`src/rtl/qkv_stream_reader.sv`:
```
// Streams NUM_WORDS consecutive words of the Q/K/V matrix out of a fixed-latency memory bar
// onto a valid/ready stream, throttling reads so the return buffer can never overflow.
module qkv_stream_reader #(
    parameter int WIDTH        = 64,
    parameter int BASE_ADDR    = 2048,
    parameter int NUM_WORDS    = 512,
    parameter int READ_LATENCY = 7,
    parameter int FIFO_DEPTH   = 16
) (
    input  logic             clk,
    input  logic             rst_n,
    input  logic             start,
    output logic             busy,
    output logic             done,
    output logic             write_en_bar,
    output logic [WIDTH-1:0] data_in_bar,
    output logic [31:0]      addr_bar,
    input  logic [WIDTH-1:0] data_out_bar,
    output logic             m_valid,
    input  logic             m_ready,
    output logic [WIDTH-1:0] m_data,
    output logic             m_last
);

    localparam int CNT_W = $clog2(NUM_WORDS + 1);
    localparam int PTR_W = (FIFO_DEPTH > 1) ? $clog2(FIFO_DEPTH) : 1;
    localparam int OCC_W = $clog2(FIFO_DEPTH + 1);
    localparam int INF_W = $clog2(READ_LATENCY + 1);

    typedef enum logic [1:0] {
        S_IDLE,
        S_RUN,
        S_DRAIN
    } state_t;

    state_t                  state, state_next;
    logic [CNT_W-1:0]        issue_cnt;
    logic [CNT_W-1:0]        beat_cnt;
    logic [READ_LATENCY-1:0] rd_pipe;
    logic [READ_LATENCY-1:0] issue_vec;
    logic [INF_W-1:0]        inflight;
    logic [WIDTH-1:0]        fifo_mem [FIFO_DEPTH];
    logic [PTR_W-1:0]        wr_ptr, rd_ptr;
    logic [OCC_W-1:0]        occ;

    logic issue, push, pop, room, accept, last_issue, last_beat, done_next;

    assign write_en_bar = 1'b0;
    assign data_in_bar  = '0;

    assign accept     = (state == S_IDLE) && start;
    assign push       = rd_pipe[0];
    assign m_valid    = (occ != '0);
    assign pop        = m_valid && m_ready;
    assign last_issue = (issue_cnt == CNT_W'(NUM_WORDS - 1));
    assign last_beat  = (beat_cnt == CNT_W'(NUM_WORDS - 1));
    assign room       = (32'(inflight) + 32'(occ)) < 32'(FIFO_DEPTH);
    assign busy       = (state != S_IDLE);
    assign m_last     = m_valid && last_beat;
    assign m_data     = m_valid ? fifo_mem[rd_ptr] : '0;

    always_ff @(posedge clk or negedge rst_n) begin
        if (!rst_n) state <= S_IDLE;
        else        state <= state_next;
    end

    // NOTE: every signal written here gets a default first, otherwise a path that skips it infers a latch.
    always_comb begin
        state_next = state;
        issue      = 1'b0;
        done_next  = 1'b0;
        issue_vec  = '0;
        case (state)
            S_IDLE:  if (start) state_next = S_RUN;
            S_RUN: begin
                issue = room;
                if (room && last_issue) state_next = S_DRAIN;
            end
            S_DRAIN: begin
                if (pop && last_beat) begin
                    state_next = S_IDLE;
                    done_next  = 1'b1;
                end
            end
            default: state_next = S_IDLE;
        endcase
        issue_vec[READ_LATENCY-1] = issue;
    end

    // NOTE: sequential state uses non-blocking assignments so every flop samples pre-edge values.
    always_ff @(posedge clk or negedge rst_n) begin
        if (!rst_n) begin
            addr_bar  <= 32'(BASE_ADDR);
            issue_cnt <= '0;
            beat_cnt  <= '0;
            done      <= 1'b0;
        end else begin
            done <= done_next;
            if (accept) begin
                addr_bar  <= 32'(BASE_ADDR);
                issue_cnt <= '0;
                beat_cnt  <= '0;
            end else begin
                if (issue) begin
                    issue_cnt <= issue_cnt + 1'b1;
                    if (!last_issue) addr_bar <= addr_bar + 32'd1;
                end
                if (pop) beat_cnt <= beat_cnt + 1'b1;
            end
        end
    end

    // Each issued read enters at the top and reaches bit 0 exactly when its data is on the bar.
    always_ff @(posedge clk or negedge rst_n) begin
        if (!rst_n) begin
            rd_pipe  <= '0;
            inflight <= '0;
        end else begin
            rd_pipe <= (rd_pipe >> 1) | issue_vec;
            case ({issue, push})
                2'b10:   inflight <= inflight + 1'b1;
                2'b01:   inflight <= inflight - 1'b1;
                default: inflight <= inflight;
            endcase
        end
    end

    always_ff @(posedge clk or negedge rst_n) begin
        if (!rst_n) begin
            wr_ptr <= '0;
            rd_ptr <= '0;
            occ    <= '0;
        end else begin
            if (push) wr_ptr <= (wr_ptr == PTR_W'(FIFO_DEPTH - 1)) ? '0 : wr_ptr + 1'b1;
            if (pop)  rd_ptr <= (rd_ptr == PTR_W'(FIFO_DEPTH - 1)) ? '0 : rd_ptr + 1'b1;
            case ({push, pop})
                2'b10:   occ <= occ + 1'b1;
                2'b01:   occ <= occ - 1'b1;
                default: occ <= occ;
            endcase
        end
    end

    // NOTE: the buffer storage has no reset; entries are only visible once occ says they were written.
    always_ff @(posedge clk) begin
        if (push) fifo_mem[wr_ptr] <= data_out_bar;
    end

endmodule

```
`config.mk`:
```
export PLATFORM = asap7
export DESIGN_NAME = qkv_stream_reader
export DESIGN_NICKNAME = d
export VERILOG_FILES = /design/src/rtl/qkv_stream_reader.sv
export SDC_FILE = /design/constraint.sdc
export NUM_CORES = 1
export LEC_CHECK = 0
export BUFFER_PORTS_ARGS = -buffer_cell BUFx4_ASAP7_75t_R
export CORE_MARGIN = 1
export CORE_UTILIZATION = 67
export CORNER = BC
export CTS_CLUSTER_DIAMETER = 50
export DETAILED_ROUTE_END_ITERATION = 8
export GPL_ROUTABILITY_DRIVEN = 0
export HOLD_SLACK_MARGIN = 15.0
export PLACE_DENSITY = 0.88
export RECOVER_POWER = 25
export SYNTH_ARGS = -nofsm -noshare
export SYNTH_HDL_FRONTEND = slang
export SYNTH_SLANG_ARGS = --single-unit
```
`constraint.sdc`:
```
# times in ps, capacitances in fF
create_clock -name clk -period 485 [get_ports clk]
set_clock_uncertainty 15 [all_clocks]
set_input_delay 24.25 -clock clk [delete_from_list [all_inputs] [get_ports clk]]
set_output_delay 24.25 -clock clk [all_outputs]
set_load 1 [all_outputs]
```
Word-level counts from Yosys, hierarchy flattened
Memories as Yosys holds them, arrays and structs flattened.
Cells that the tools add are included.

word-level totals
  input port bits = 68
  logic and storage cells = 72
  memories = 1
  output and inout bits = 165
  memory bits (writable) = 1024
  bits in registers = 78

memory list
  memory    words  bits a word  read ports  clocked after memory_dff  write ports  line  RTL
  fifo_mem  16     64           1           0                         1            42    logic [WIDTH-1:0] fifo_mem [FIFO_DEPTH];

operators by class
  equal/unequal tests = 14
  $lt $le $gt $ge = 1
  mux-type cells = 21
  add/subtract/negate cells = 10
  reduce and logical (&&, ||, !) cells = 14
  bitwise logic cells = 1

operators with widths
  operator               count
  $mux 32                3
  $mux 64                1
  $mux 10                4
  $add 32x1->32 const B  1
  $add 10x1->10 const B  2
  $eq 10x9->1 const B    2
  $pmux 5 s2             1
  $reduce_bool 2->1      5
  $add 4x1->4 const B    2
  $eq 4x4->1 const B     2
  $mux 4                 2
  $ne 2x2->1 const B     4
  $or 6x7->7             1
  $add 3x5->6            1
  $eq 2x1->1 const B     3
  $eq 2x2->1 const B     3
  $lt 6x5->1 const B     1
  $mux 2                 3
  $pmux 2 s3             1
  $pmux 3 s2             1
  $add 5x1->5 const B    1
  $logic_and 1x1->1      5
  $mux 1                 5
  $reduce_bool 5->1      1
  other kinds (6)        6

Longest topological paths before layout
Gate-level depths: netlist of run 1.

  depth in word-level cells = 5
  gate-level depth with buffers = 10
  depth with buffers taken out = 9

Least setup slack after synthesis of run 1
Ideal clock, no wire load.

  path type = reg-to-reg
  start point = register occ[2]
  end point = register occ[3]
  path buffers = 1
  arrival time = 274.4 ps
  stages on the path, launching flop included = 11
  setup slack = 180.9 ps
  clock period less this slack = 304.1 ps
  cells stage by stage = DFFASRHQNx1 > AND5x1 > OR2x2 > BUFx2 > NOR2x1 > FAx1 > INVx1 > FAx1 > AND4x1 > AO21x1 > XNOR2x2

between the ends
  longest elaborated chain between the ends = 4
  elaborated cells on any way between the ends = 8
  those cells by class = add/sub: 2; eq/ne: 2; mux: 1; reduce/logical: 3

RTL lines
  element                                              line  RTL
  start, declared                                      44    logic [OCC_W-1:0] occ;
  start signal, assigned                               137   2'b10: occ <= occ + 1'b1;
  start signal, assigned                               138   2'b01: occ <= occ - 1'b1;
  branches (longest 4 deep; another with $sub 5x1->5)  n/a

Parallel ways; which one is timed is not known.
A chain may end at the register's enable or synchronous reset.

Worst setup path in the final report of run 1
  start point = register rd_ptr[1]
  end point = output m_data[13]

between the ends
  longest elaborated chain between the ends = 2

RTL lines
  element                 line  RTL
  start, declared         43    logic [PTR_W-1:0] wr_ptr, rd_ptr;
  start signal, assigned  135   if (pop) rd_ptr <= (rd_ptr == PTR_W'(FIFO_DEPTH - 1)) ? '0 : rd_ptr + 1'b1;
  $mem_v2 16x64           n/a
  $mux 64                 60    assign m_data = m_valid ? fifo_mem[rd_ptr] : '0;
  end, declared           21    output logic [WIDTH-1:0] m_data,

Every way passes these cells.

==> summary.md, run 1 <==
| Metric | Value |
|---|---|
| Critical path type | register to output pin |
| Num ports | 233 |
| Setup_tns | 0 ps |
| Failing checks | max-capacitance violations, max-slew violations |
| Worst slew margin | -29.9% |
| Share of cells above drive strength 1 | 23.0% |
| Placeable Area | 1110 sq um |
| P_int | 11.6 mW |
| Die W | 35.4 microns |
| Crit path to | m_data[13] |
| Clock sinks | 1102 |
| Root Buffer Master | BUFx8 |
| CP startpoint | rd_ptr[1] |
| PortBufs | 167 |
| Initial detailed-routing violation count | 1575 |
| Final Critical Period | 473 ps |
| Fmax | 2110 MHz |
| Htree depth | 2 |
| Switch share | 33.5% |
| Cts bufs inserted | 53 |
| Vias per cell | 7.73 |
| Total GRT Usage | 14.2% |
| Area delta synth->final | 7.54% |
| Max Cap Viol | 1 |
| Dpl ws | 112 ps |
| Grt ovf | 0 |
| # diodes | 0 |
| R2r endpoint | fifo_mem[0][52] |
| Number of global-route vias before repair | 47200 |
| Synth area leaders | DFFHQNx1, AO21x1, NOR2x1, OA211x2, NAND2x1 |
| DR WL/cell | 2.27 microns |
| Total Power | 17.5 mW |
| DR pass1 iterations | 6 |
| # DRC | 0 |
| Setup slack, reg-to-reg | 38 ps |
| PD cells | 21700 nW/um^2 |
| Combinational share of power | 46.8% |
| Placement Rows | 123 |
| DP HPWL | 8620 microns |
| Detail Route Antenna Nets | 0 |
| Die height | 35.4 microns |
| # placed instances | 6168 |
| Worst skew pair latency | 84 ps |
| Fin util | 72.7% |
| Required time worst endpoint | 446 ps |
| Max-slew violation count | 49 |
| Clock network power share | 13.9% |
| Post-Syn Instances | 6058 |
| FF-to-FF path depth | 6 |
| CP endpoint kind | output pin |
| Fin cells | 6727 |
| Drt total wl | 15200 microns |
| First-pass GRT wire length | 23800 microns |
| Unrepaired setup endpoints after global routing | false |
| Clock-pin transition on the worst setup and hold timing paths | 15 ps |
| Mapped Area | 749 sq um |
| Die area | 1260 sq um |
| Post-synth top area share | 39.9% |
| Total number of vias | 52000 |
| Lkg Pwr | 510 nW |
| Final hold vios | 0 |
| Yosys reg bits | 1102 |
| Sequential fraction of the synthesis area | 43.8% |
| Largest net degree at the start of global routing | 196 |
| Startpoint types | register |
| Initial core utilization | 67.6% |
| Synth area leader | DFFHQNx1 |
| NumNets Final | 6446 |
| Final period utilization | 97.5% |
| Crit path DAT | 434 ps |
| Synth warn | 1 |
| Seq pwr share | 39.3% |
| CTS max path bufs | 3 |
| Syn avg cell area | 0.124 sq um |
| Slew @ Worst Pin | 416 ps |
| P_sw | 5.86 mW |
| CTS tree | built |
| Crit Path Max Fanout | 195 |
| Synth cell types | 33 |
| Reg-to-Reg Start | rd_pipe[0] |
| Setup violators final | 0 |
| Peak supply drop | 8.25 mV |
| Final Worst Setup Slack | 12.2 ps |
| Hold Crit Class | register to register |
| Status | finished with violations |
[cell type report]
| type | count | area, sq um |
|---|---|---|
| Multi-Input combinational cell | 3783 | 353 |
| Tie cell | 143 | 6.25 |
| Clock buffer | 73 | 19.8 |
| Tap cell | 308 | 8.98 |
| Fill cell | 5371 | 303 |
| Sequential cell | 1102 | 328 |
| Clock inverter | 26 | 2.92 |
| Inverter | 577 | 25.3 |
| Timing Repair Buffer | 715 | 61.4 |
[Yosys cell counts]
library cell,n
OA211x2,523
BUFx2,589
OR3x1,290
OR5x1,10
DFFASRHQNx1,78
OA222x2,1
OA31x2,1
AND4x1,9
BUFx6f,3
OR4x1,27
DFFHQNx1,1024
AND3x2,3
TIEHIx1,1
XNOR2x1,1
AND2x2,16
TIELOx1,1
OA21x2,74
FAx1,3
BUFx3,2
NOR3x1,6
XNOR2x2,16
OR2x2,13
AO21x1,1034
AND5x1,4
AO31x2,1
AO32x1,1
OAI21x1,26
INVx1,577
XOR2x2,7
NOR2x1,1031
NAND2x1,525
AND3x1,151
AOI21x1,10
[worst max-delay path, cell delays in order, from the launching register on]
cell	delay, ps
DFFASRHQNx1	51
BUFx6f	49
BUFx4f	59
OA211x2	52
OR3x1	21
AND3x1	14
OA21x2	19
BUFx4	19
[per-layer routing]
layer  global-route usage [%]  vias up  part of all wire [%]  wire length (microns)
M7                     0.0176        -                0.0066                      1
M1                          -    20300                     -                      -
M2                       34.1    27900                    35                   5370
M5                       2.03        4                   1.9                    285
M4                       2.32      301                    13                   1960
M6                          0        2                     0                      0
M3                       30.2     3491                    50                   7630
[cells by family (layout without fill, tap and decap cells)]
logic type	Yosys count	after routing	synth area share, %
AO/OA/AOI/OAI	1671	1671	21.9
XOR/XNOR	24	24	0.516
adder cells (fa/ha/maj)	3	3	0.0817
buffers and inverters	1171	1391	9.18
flip-flops	1102	1102	43.8
other	2	143	0.0117
AND/OR/NAND/NOR	2085	2085	24.5
[stage by stage]
step,hold slack [ps],area (sq um)
after global placement,16.2,750
final,16.3,806
after global routing,15.4,806
after floorplan,-16.5,755
after CTS,15.1,807
after detailed placement,16.7,750
[how the worst min path moves through the flow]
| stage | startpoint | endpoint | slack (ps) | cells after the start |
|---|---|---|---|---|
| 2_1_floorplan | rst_n | addr_bar[11] | -17 | 0 |
| 3_3_place_gp | rd_pipe[4] | rd_pipe[3] | 16 | 1 |
| 3_5_place_dp | rd_pipe[4] | rd_pipe[3] | 17 | 1 |
| 4_1_cts | data_out_bar[42] | fifo_mem[3][42] | 15 | 7 |
| 5_1_grt | data_out_bar[54] | fifo_mem[6][54] | 15 | 7 |
| 6_report | rd_pipe[5] | rd_pipe[4] | 16 | 1 |
[placed cells by master, fill, tap and decap left out, types with 4 or more instances in the layout]
cell type / n
BUFx4: 168
BUFx4f: 8
INVx5: 7
INVx6: 4
BUFx3: 38
AND4x1: 9
AND2x2: 16
OR4x1: 27
INVx3: 11
DFFASRHQNx1: 78
BUFx16f: 49
TIELOx1: 65
XNOR2x2: 16
AND3x1: 148
TIEHIx1: 78
XOR2x2: 7
OA211x2: 523
OR2x2: 13
BUFx6f: 39
INVx1: 573
OR5x1: 10
BUFx2: 469
OA21x2: 74
NOR2x1: 1030
BUFx12: 9
DFFHQNx1: 1024
OR3x1: 290
OAI21x1: 26
BUFx8: 5
NOR3x1: 6
AOI21x1: 10
NAND2x1: 525
AO21x1: 1034
[state kept, by name, summed over array words and instances, names as in the netlist]
signal / count
done: 1
fifo_mem: 1024
rd_ptr: 4
wr_ptr: 4
addr_bar: 32
rd_pipe: 7
occ: 5
issue_cnt: 10
state: 2
beat_cnt: 10
inflight: 3
[power by group through the flow]
stage,Clock [mW],Combinational (mW),Sequential [mW]
2_1_floorplan,0,6.83,6.86
3_3_place_gp,0,7.78,6.97
3_5_place_dp,0,7.85,6.99
4_1_cts,2.43,8.05,6.88
5_1_grt,2.51,8.48,6.94
6_report,2.43,8.18,6.87
[timing repair]
| action | in CTS | in global routing |
|---|---|---|
| hold buffers | 459 | 0 |
| setup endpoints to repair | 0 | 4 |
| hold endpoints to repair | 1156 | 0 |
| setup buffers | 0 | 0 |
(Power assumes the default switching activity.)
==> inputs of run 2 (changes only) <==
--- a/config.mk
+++ b/config.mk
@@ -9,6 +9,7 @@
 export CORE_MARGIN = 1
 export CORE_UTILIZATION = 67
 export CORNER = BC
+export CTS_BUF_LIST = BUFx16f_ASAP7_75t_R
 export CTS_CLUSTER_DIAMETER = 50
 export DETAILED_ROUTE_END_ITERATION = 8
 export GPL_ROUTABILITY_DRIVEN = 0
==> run 2 against run 1 <==
Net effect: design area shrank 0.87%; non-clock buffer count shrank 77; hold slack gained 0.23 ps; critical path depth is the same; combinational power shrank 0.5%; routed wire length shrank 1.4%; sequential share of layout area grew 0.36 points; global-route usage shrank 0.19 points; the flow finishes with violations (max-slew violations); first-iteration DRC count shrank 3.7%.
==> summary.md, run 2 (same netlist as run 1, synthesis figures left out) <==
| Metric | Value |
|---|---|
| DR WL/cell | 2.26 microns |
| Switch share | 33.8% |
| Hold path cells | 1 |
| First-pass GRT wire length | 23500 microns |
| Max reg flops | 1024 |
| Status | finished with violations |
| Clock network power share | 13.3% |
| CTS max path bufs | 3 |
| Crit path DAT | 429 ps |
| Combinational share of power | 47.0% |
| P_int | 11.5 mW |
| Most frequent cells in the layout | AO21x1, NOR2x1, DFFHQNx1, INVx1, NAND2x1 |
| Setup_tns | 0 ps |
| Critical path, cell by cell | BUFx6f, BUFx3, OA211x2, OR3x1, AND3x1, OA21x2, BUFx4 |
| NumNets Final | 6369 |
| Startpoint types | register |
| Total GRT Usage | 14.0% |
| # DRC | 0 |
| Slew @ Worst Pin | 331 ps |
| Fmax | 2140 MHz |
| Max-slew violation count | 29 |
| CP endpoint kind | output pin |
| Final hold vios | 0 |
| Root Buffer Master | BUFx16f |
| Lkg Pwr | 506 nW |
| Clock sinks | 1102 |
| Die area | 1260 sq um |
| Area delta synth->final | 6.60% |
| Final period utilization | 96.5% |
| Number of global-route vias before repair | 46600 |
| CP max stage delay | 64 ps |
| FF-to-FF path depth | 6 |
| Drt total wl | 15000 microns |
| Commonest non-fill, non-tap cell in the layout | AO21x1 |
| Hold Crit Class | register to register |
| # diodes | 0 |
| DP HPWL | 8620 microns |
| Setup bufs post-CTS | 0 |
| Worst slew margin | -3.52% |
| Initial core utilization | 67.6% |
| Required time worst endpoint | 446 ps |
| CP max-delay cell | BUFx3 |
| Die height | 35.4 microns |
| Final Critical Period | 468 ps |
| Total Power | 17.3 mW |
| Critical path type | register to output pin |
| PD cells | 21700 nW/um^2 |
| Max Cap Viol | 0 |
| Worst skew pair latency | 73 ps |
| Vias per cell | 7.75 |
| Initial detailed-routing violation count | 1516 |
| CTS tree | built |
| Placeable Area | 1110 sq um |
| Failing checks | max-slew violations |
| Peak supply drop | 9.23 mV |
| Htree depth | 2 |
| PortBufs | 167 |
| Total number of vias | 51600 |
| Unrepaired setup endpoints after global routing | false |
| Grt ovf | 0 |
| Largest net degree at the start of global routing | 196 |
| P_sw | 5.86 mW |
| Clock-pin transition on the worst setup and hold timing paths | 17 ps |
| Seq pwr share | 39.7% |
| Die W | 35.4 microns |
| Cts bufs inserted | 53 |
| Detail Route Antenna Nets | 0 |
| Share of cells above drive strength 1 | 22.1% |
| Biggest regs | fifo_mem (1024), addr_bar (32) |
| Crit Path Max Fanout | 195 |
| Setup violators final | 0 |
| Num ports | 233 |
| Placement Rows | 123 |
| DR pass1 iterations | 5 |
| Top reg by flops | fifo_mem |
| Post-CTS Hold Buffers | 382 |
-- run 2: cell types whose count changed in the layout (fill, tap and decap cells not counted), moves of 3 or more --
| cell | before | now |
|---|---|---|
| BUFx4f | 8 | 0 |
| INVx1 | 573 | 576 |
| BUFx12 | 9 | 0 |
| BUFx16f | 49 | 55 |
| INVx2 | 3 | 19 |
| BUFx8 | 5 | 0 |
| BUFx2 | 469 | 389 |
-- run 2: worst paths after layout --
kind                       startpoint               to  slack [ps]
max                         rd_ptr[1]       m_data[19]          17
min                        rd_pipe[1]       rd_pipe[0]          17
max reg2reg                rd_pipe[0]  fifo_mem[2][49]         106
min reg2reg                rd_pipe[1]       rd_pipe[0]          17
max in group asynchronous       rst_n     addr_bar[11]         280
min in group asynchronous       rst_n     addr_bar[16]          55
-- run 2: per-layer routing --
layer | vias up | wire length [microns] | track usage [%]
M1 | 20100 | - | -
M2 | 27700 | 5320 | 33.9
M3 | 3438 | 7500 | 29.6
M4 | 307 | 1900 | 2.26
M5 | 6 | 297 | 2.03
M6 | 0 | 12 | 0
M7 | - | 0 | 0
-- run 2: power by group through the flow --
stage                     registers [mW]  clock network (mW)  logic, mW
final                               6.87                2.31       8.14
after global routing                6.94                2.40       8.45
after CTS                           6.88                2.31       8.03
after detailed placement            6.99                   0       7.85
after global placement              6.97                   0       7.78
after floorplan                     6.86                   0       6.83
-- run 2: stage by stage --
stage / cell area [sq um] / utilization (%) / setup WS [ps] / instances / hold WS, ps
after global placement: 750 / 67.7 / 127 / 6168 / 16.2
after floorplan: 755 / - / 181 / 6199 / -16.5
final: 799 / 72.1 / 16.9 / 6650 / 16.5
after global routing: 799 / 72.1 / 10.4 / 6650 / 17.4
after CTS: 799 / 72.1 / 41.3 / 6649 / 15.4
after detailed placement: 750 / 67.7 / 112 / 6168 / 16.7
-- run 2: layout make-up --
type,instances,area (sq um)
fill,5467,310
timing repair buffer,638,55.8
tap,308,8.98
clock inverter,45,3.98
clock buffer,54,17.3
tie,143,6.25
sequential,1102,328
multi-input combinational,3783,353
inverter,577,25.3
-- run 2: critical path, delay by kind of cell (launching register included) --
family	cells	cell delay, ps
AND/OR/NAND/NOR	2	35
buffers and inverters	3	134
flip-flops	1	53
AO/OA/AOI/OAI	2	73
==> inputs of run 3 (changes only) <==
--- a/config.mk
+++ b/config.mk
@@ -5,16 +5,16 @@
 export SDC_FILE = /design/constraint.sdc
 export NUM_CORES = 1
 export LEC_CHECK = 0
-export BUFFER_PORTS_ARGS = -buffer_cell BUFx4_ASAP7_75t_R
 export CORE_MARGIN = 1
-export CORE_UTILIZATION = 67
+export CORE_UTILIZATION = 68
 export CORNER = BC
 export CTS_BUF_LIST = BUFx16f_ASAP7_75t_R
 export CTS_CLUSTER_DIAMETER = 50
 export DETAILED_ROUTE_END_ITERATION = 8
+export DONT_BUFFER_PORTS = 1
 export GPL_ROUTABILITY_DRIVEN = 0
 export HOLD_SLACK_MARGIN = 15.0
-export PLACE_DENSITY = 0.88
+export PLACE_DENSITY = 0.87
 export RECOVER_POWER = 25
 export SYNTH_ARGS = -nofsm -noshare
 export SYNTH_HDL_FRONTEND = slang
==> run 3 against run 2 <==
Net effect: the flow now finishes without violations; setup slack better by 21 ps; sequential cell count unchanged; clock power increased by 3%; cell count unchanged; die area decreased by 1.4%; total power shrank 1.4%; non-clock buffer count increased by 4; routed wire length grew 0.19%; clock-buffer cell count is 6 higher; via count up 0.58%; sequential power about the same; global-route usage rose by 0.23 points; largest cell class unchanged; largest power group unchanged.
==> summary.md, run 3 (same netlist as run 1, synthesis figures left out) <==
| Metric | Value |
|---|---|
| Status | completed |
| First-pass GRT wire length | 23500 microns |
| Total GRT Usage | 14.2% |
| Unrepaired setup endpoints after global routing | false |
| Setup slack, reg-to-reg | 95 ps |
| Total Power | 17.1 mW |
| PortBufs | 0 |
| Biggest regs | fifo_mem (1024), addr_bar (32) |
| Clock sinks | 1102 |
| CP max stage delay | 73 ps |
| Setup_tns | 0 ps |
| Final hold vios | 0 |
| Multi-input gate area | 353 sq um |
| Critical path type | register to output pin |
| Num ports | 233 |
| Required time worst endpoint | 446 ps |
| Lkg Pwr | 500 nW |
| CP Depth | 6 |
| Fill count | 5246 |
| Crit path to | m_data[6] |
| PD cells | 21500 nW/um^2 |
| CP startpoint | rd_ptr[1] |
| Most frequent cells in the layout | AO21x1, NOR2x1, DFFHQNx1, INVx1, BUFx2 |
| Startpoint types | register |
| Post-CTS Hold Buffers | 539 |
| Grt ovf | 0 |
| Placeable Area | 1090 sq um |
| Crit path DAT | 408 ps |
| Fin util | 72.7% |
| Slew @ Worst Pin | 289 ps |
| Final instance area | 794 sq um |
| Top delay family on crit path | buffers and inverters |
| DP Area | 733 sq um |
| Fmax | 2240 MHz |
| Area delta synth->final | 5.99% |
| Share of cells above drive strength 1 | 22.1% |
| CTS tree | built |
| Peak supply drop | 9.82 mV |
| Detail Route Antenna Nets | 0 |
| Critical path, cell by cell | BUFx6f, BUFx3, OA211x2, OR3x1, AND3x1, OA21x2 |
| DR WL/cell | 2.26 microns |
| Worst slew margin | 9.58% |
| Setup bufs post-CTS | 0 |
| Hold_ws | 14.6 ps |
| Hold Crit Class | register to register |
| Placement Rows | 122 |
| R2r endpoint | fifo_mem[5][3] |
| Max Cap Viol | 0 |
| FF-to-FF path depth | 6 |
| # diodes | 0 |
| CP endpoint kind | output pin |
| Reg-to-Reg Start | wr_ptr[2] |
| CP max-delay cell | BUFx3 |
| Worst skew pair latency | 73 ps |
| # DRC | 0 |
| Max reg flops | 1024 |
| Die height | 35.2 microns |
| Final Critical Period | 447 ps |
| FF/Latch Area | 328 sq um |
| Initial detailed-routing violation count | 1475 |
| Commonest non-fill, non-tap cell in the layout | AO21x1 |
| Initial core utilization | 68.6% |
| Top reg by flops | fifo_mem |
| Crit path buffers/inverters | 2 |
| Cts bufs inserted | 54 |
| DP HPWL | 8580 microns |
| DR pass1 iterations | 7 |
| Number of global-route vias before repair | 46600 |
| CTS max path bufs | 3 |
| Max-slew violation count | 0 |
| Final period utilization | 92.1% |
| Die area | 1240 sq um |
| Die W | 35.2 microns |
| Hold path start | rd_pipe[3] |
| Clock-pin transition on the worst setup and hold timing paths | 20 ps |
| NumNets Final | 6374 |
| Total number of vias | 51900 |
| Setup violators final | 0 |
| Htree depth | 2 |
| Largest net degree at the start of global routing | 195 |
| Vias per cell | 7.80 |
| Root Buffer Master | BUFx16f |
| Drt total wl | 15100 microns |
| Crit Path Max Fanout | 194 |
[run 3: cell types whose count changed in the layout (fill, tap and decap cells not counted), moves of 2 or more]
cell / before / now
BUFx6f: 39 / 28
BUFx2: 389 / 545
INVx8: 2 / 0
INVx5: 7 / 3
BUFx4: 168 / 1
INVx6: 4 / 1
BUFx16f: 55 / 60
BUFx3: 39 / 66
[run 3: worst min path at each step]
| stage | end | slack [ps] | cells past startpoint |
|---|---|---|---|
| 2_1_floorplan | addr_bar[11] | -17 | 0 |
| 5_1_grt | rd_pipe[2] | 17 | 1 |
| 4_1_cts | fifo_mem[3][20] | 15 | 6 |
| 3_5_place_dp | addr_bar[18] | -5 | 0 |
| 3_3_place_gp | addr_bar[18] | -5 | 0 |
| 6_report | rd_pipe[2] | 15 | 1 |
[run 3: layout make-up]
| cell class | instances | area share (%) |
|---|---|---|
| multi-input cells | 3783 | 44.4 |
| flip-flops and latches | 1102 | 41.3 |
| repair buffers | 642 | 6.33 |
| inverters | 577 | 3.19 |
| clock buffers | 60 | 2.42 |
| well taps | 306 | 1.12 |
| tie cells | 143 | 0.788 |
| clock inverters | 37 | 0.409 |
[run 3: stage by stage]
stage | setup slack, ps | cells
final | 38.2 | 6650
after global routing | 46.1 | 6650
after CTS | 62.7 | 6650
after detailed placement | 145 | 6014
after global placement | 147 | 6014
after floorplan | 181 | 6199
[run 3: power by group]
| part | internal [mW] | switching (mW) | total, mW |
|---|---|---|---|
| Sequential | 5.80 | 1.07 | 6.87 |
| Clock | 1.17 | 1.23 | 2.39 |
| Combinational | 4.30 | 3.53 | 7.83 |
[run 3: metal layers]
layer	routed length (microns)	up-vias	part of all wire [%]	track usage (%)
M1	-	20100	-	-
M2	5310	27900	35	34.5
M3	7440	3506	49	29.8
M4	1980	282	13	2.60
M5	328	0	2.2	2.26
M6	0	0	0	0.00501
M7	0	-	0	0.00898
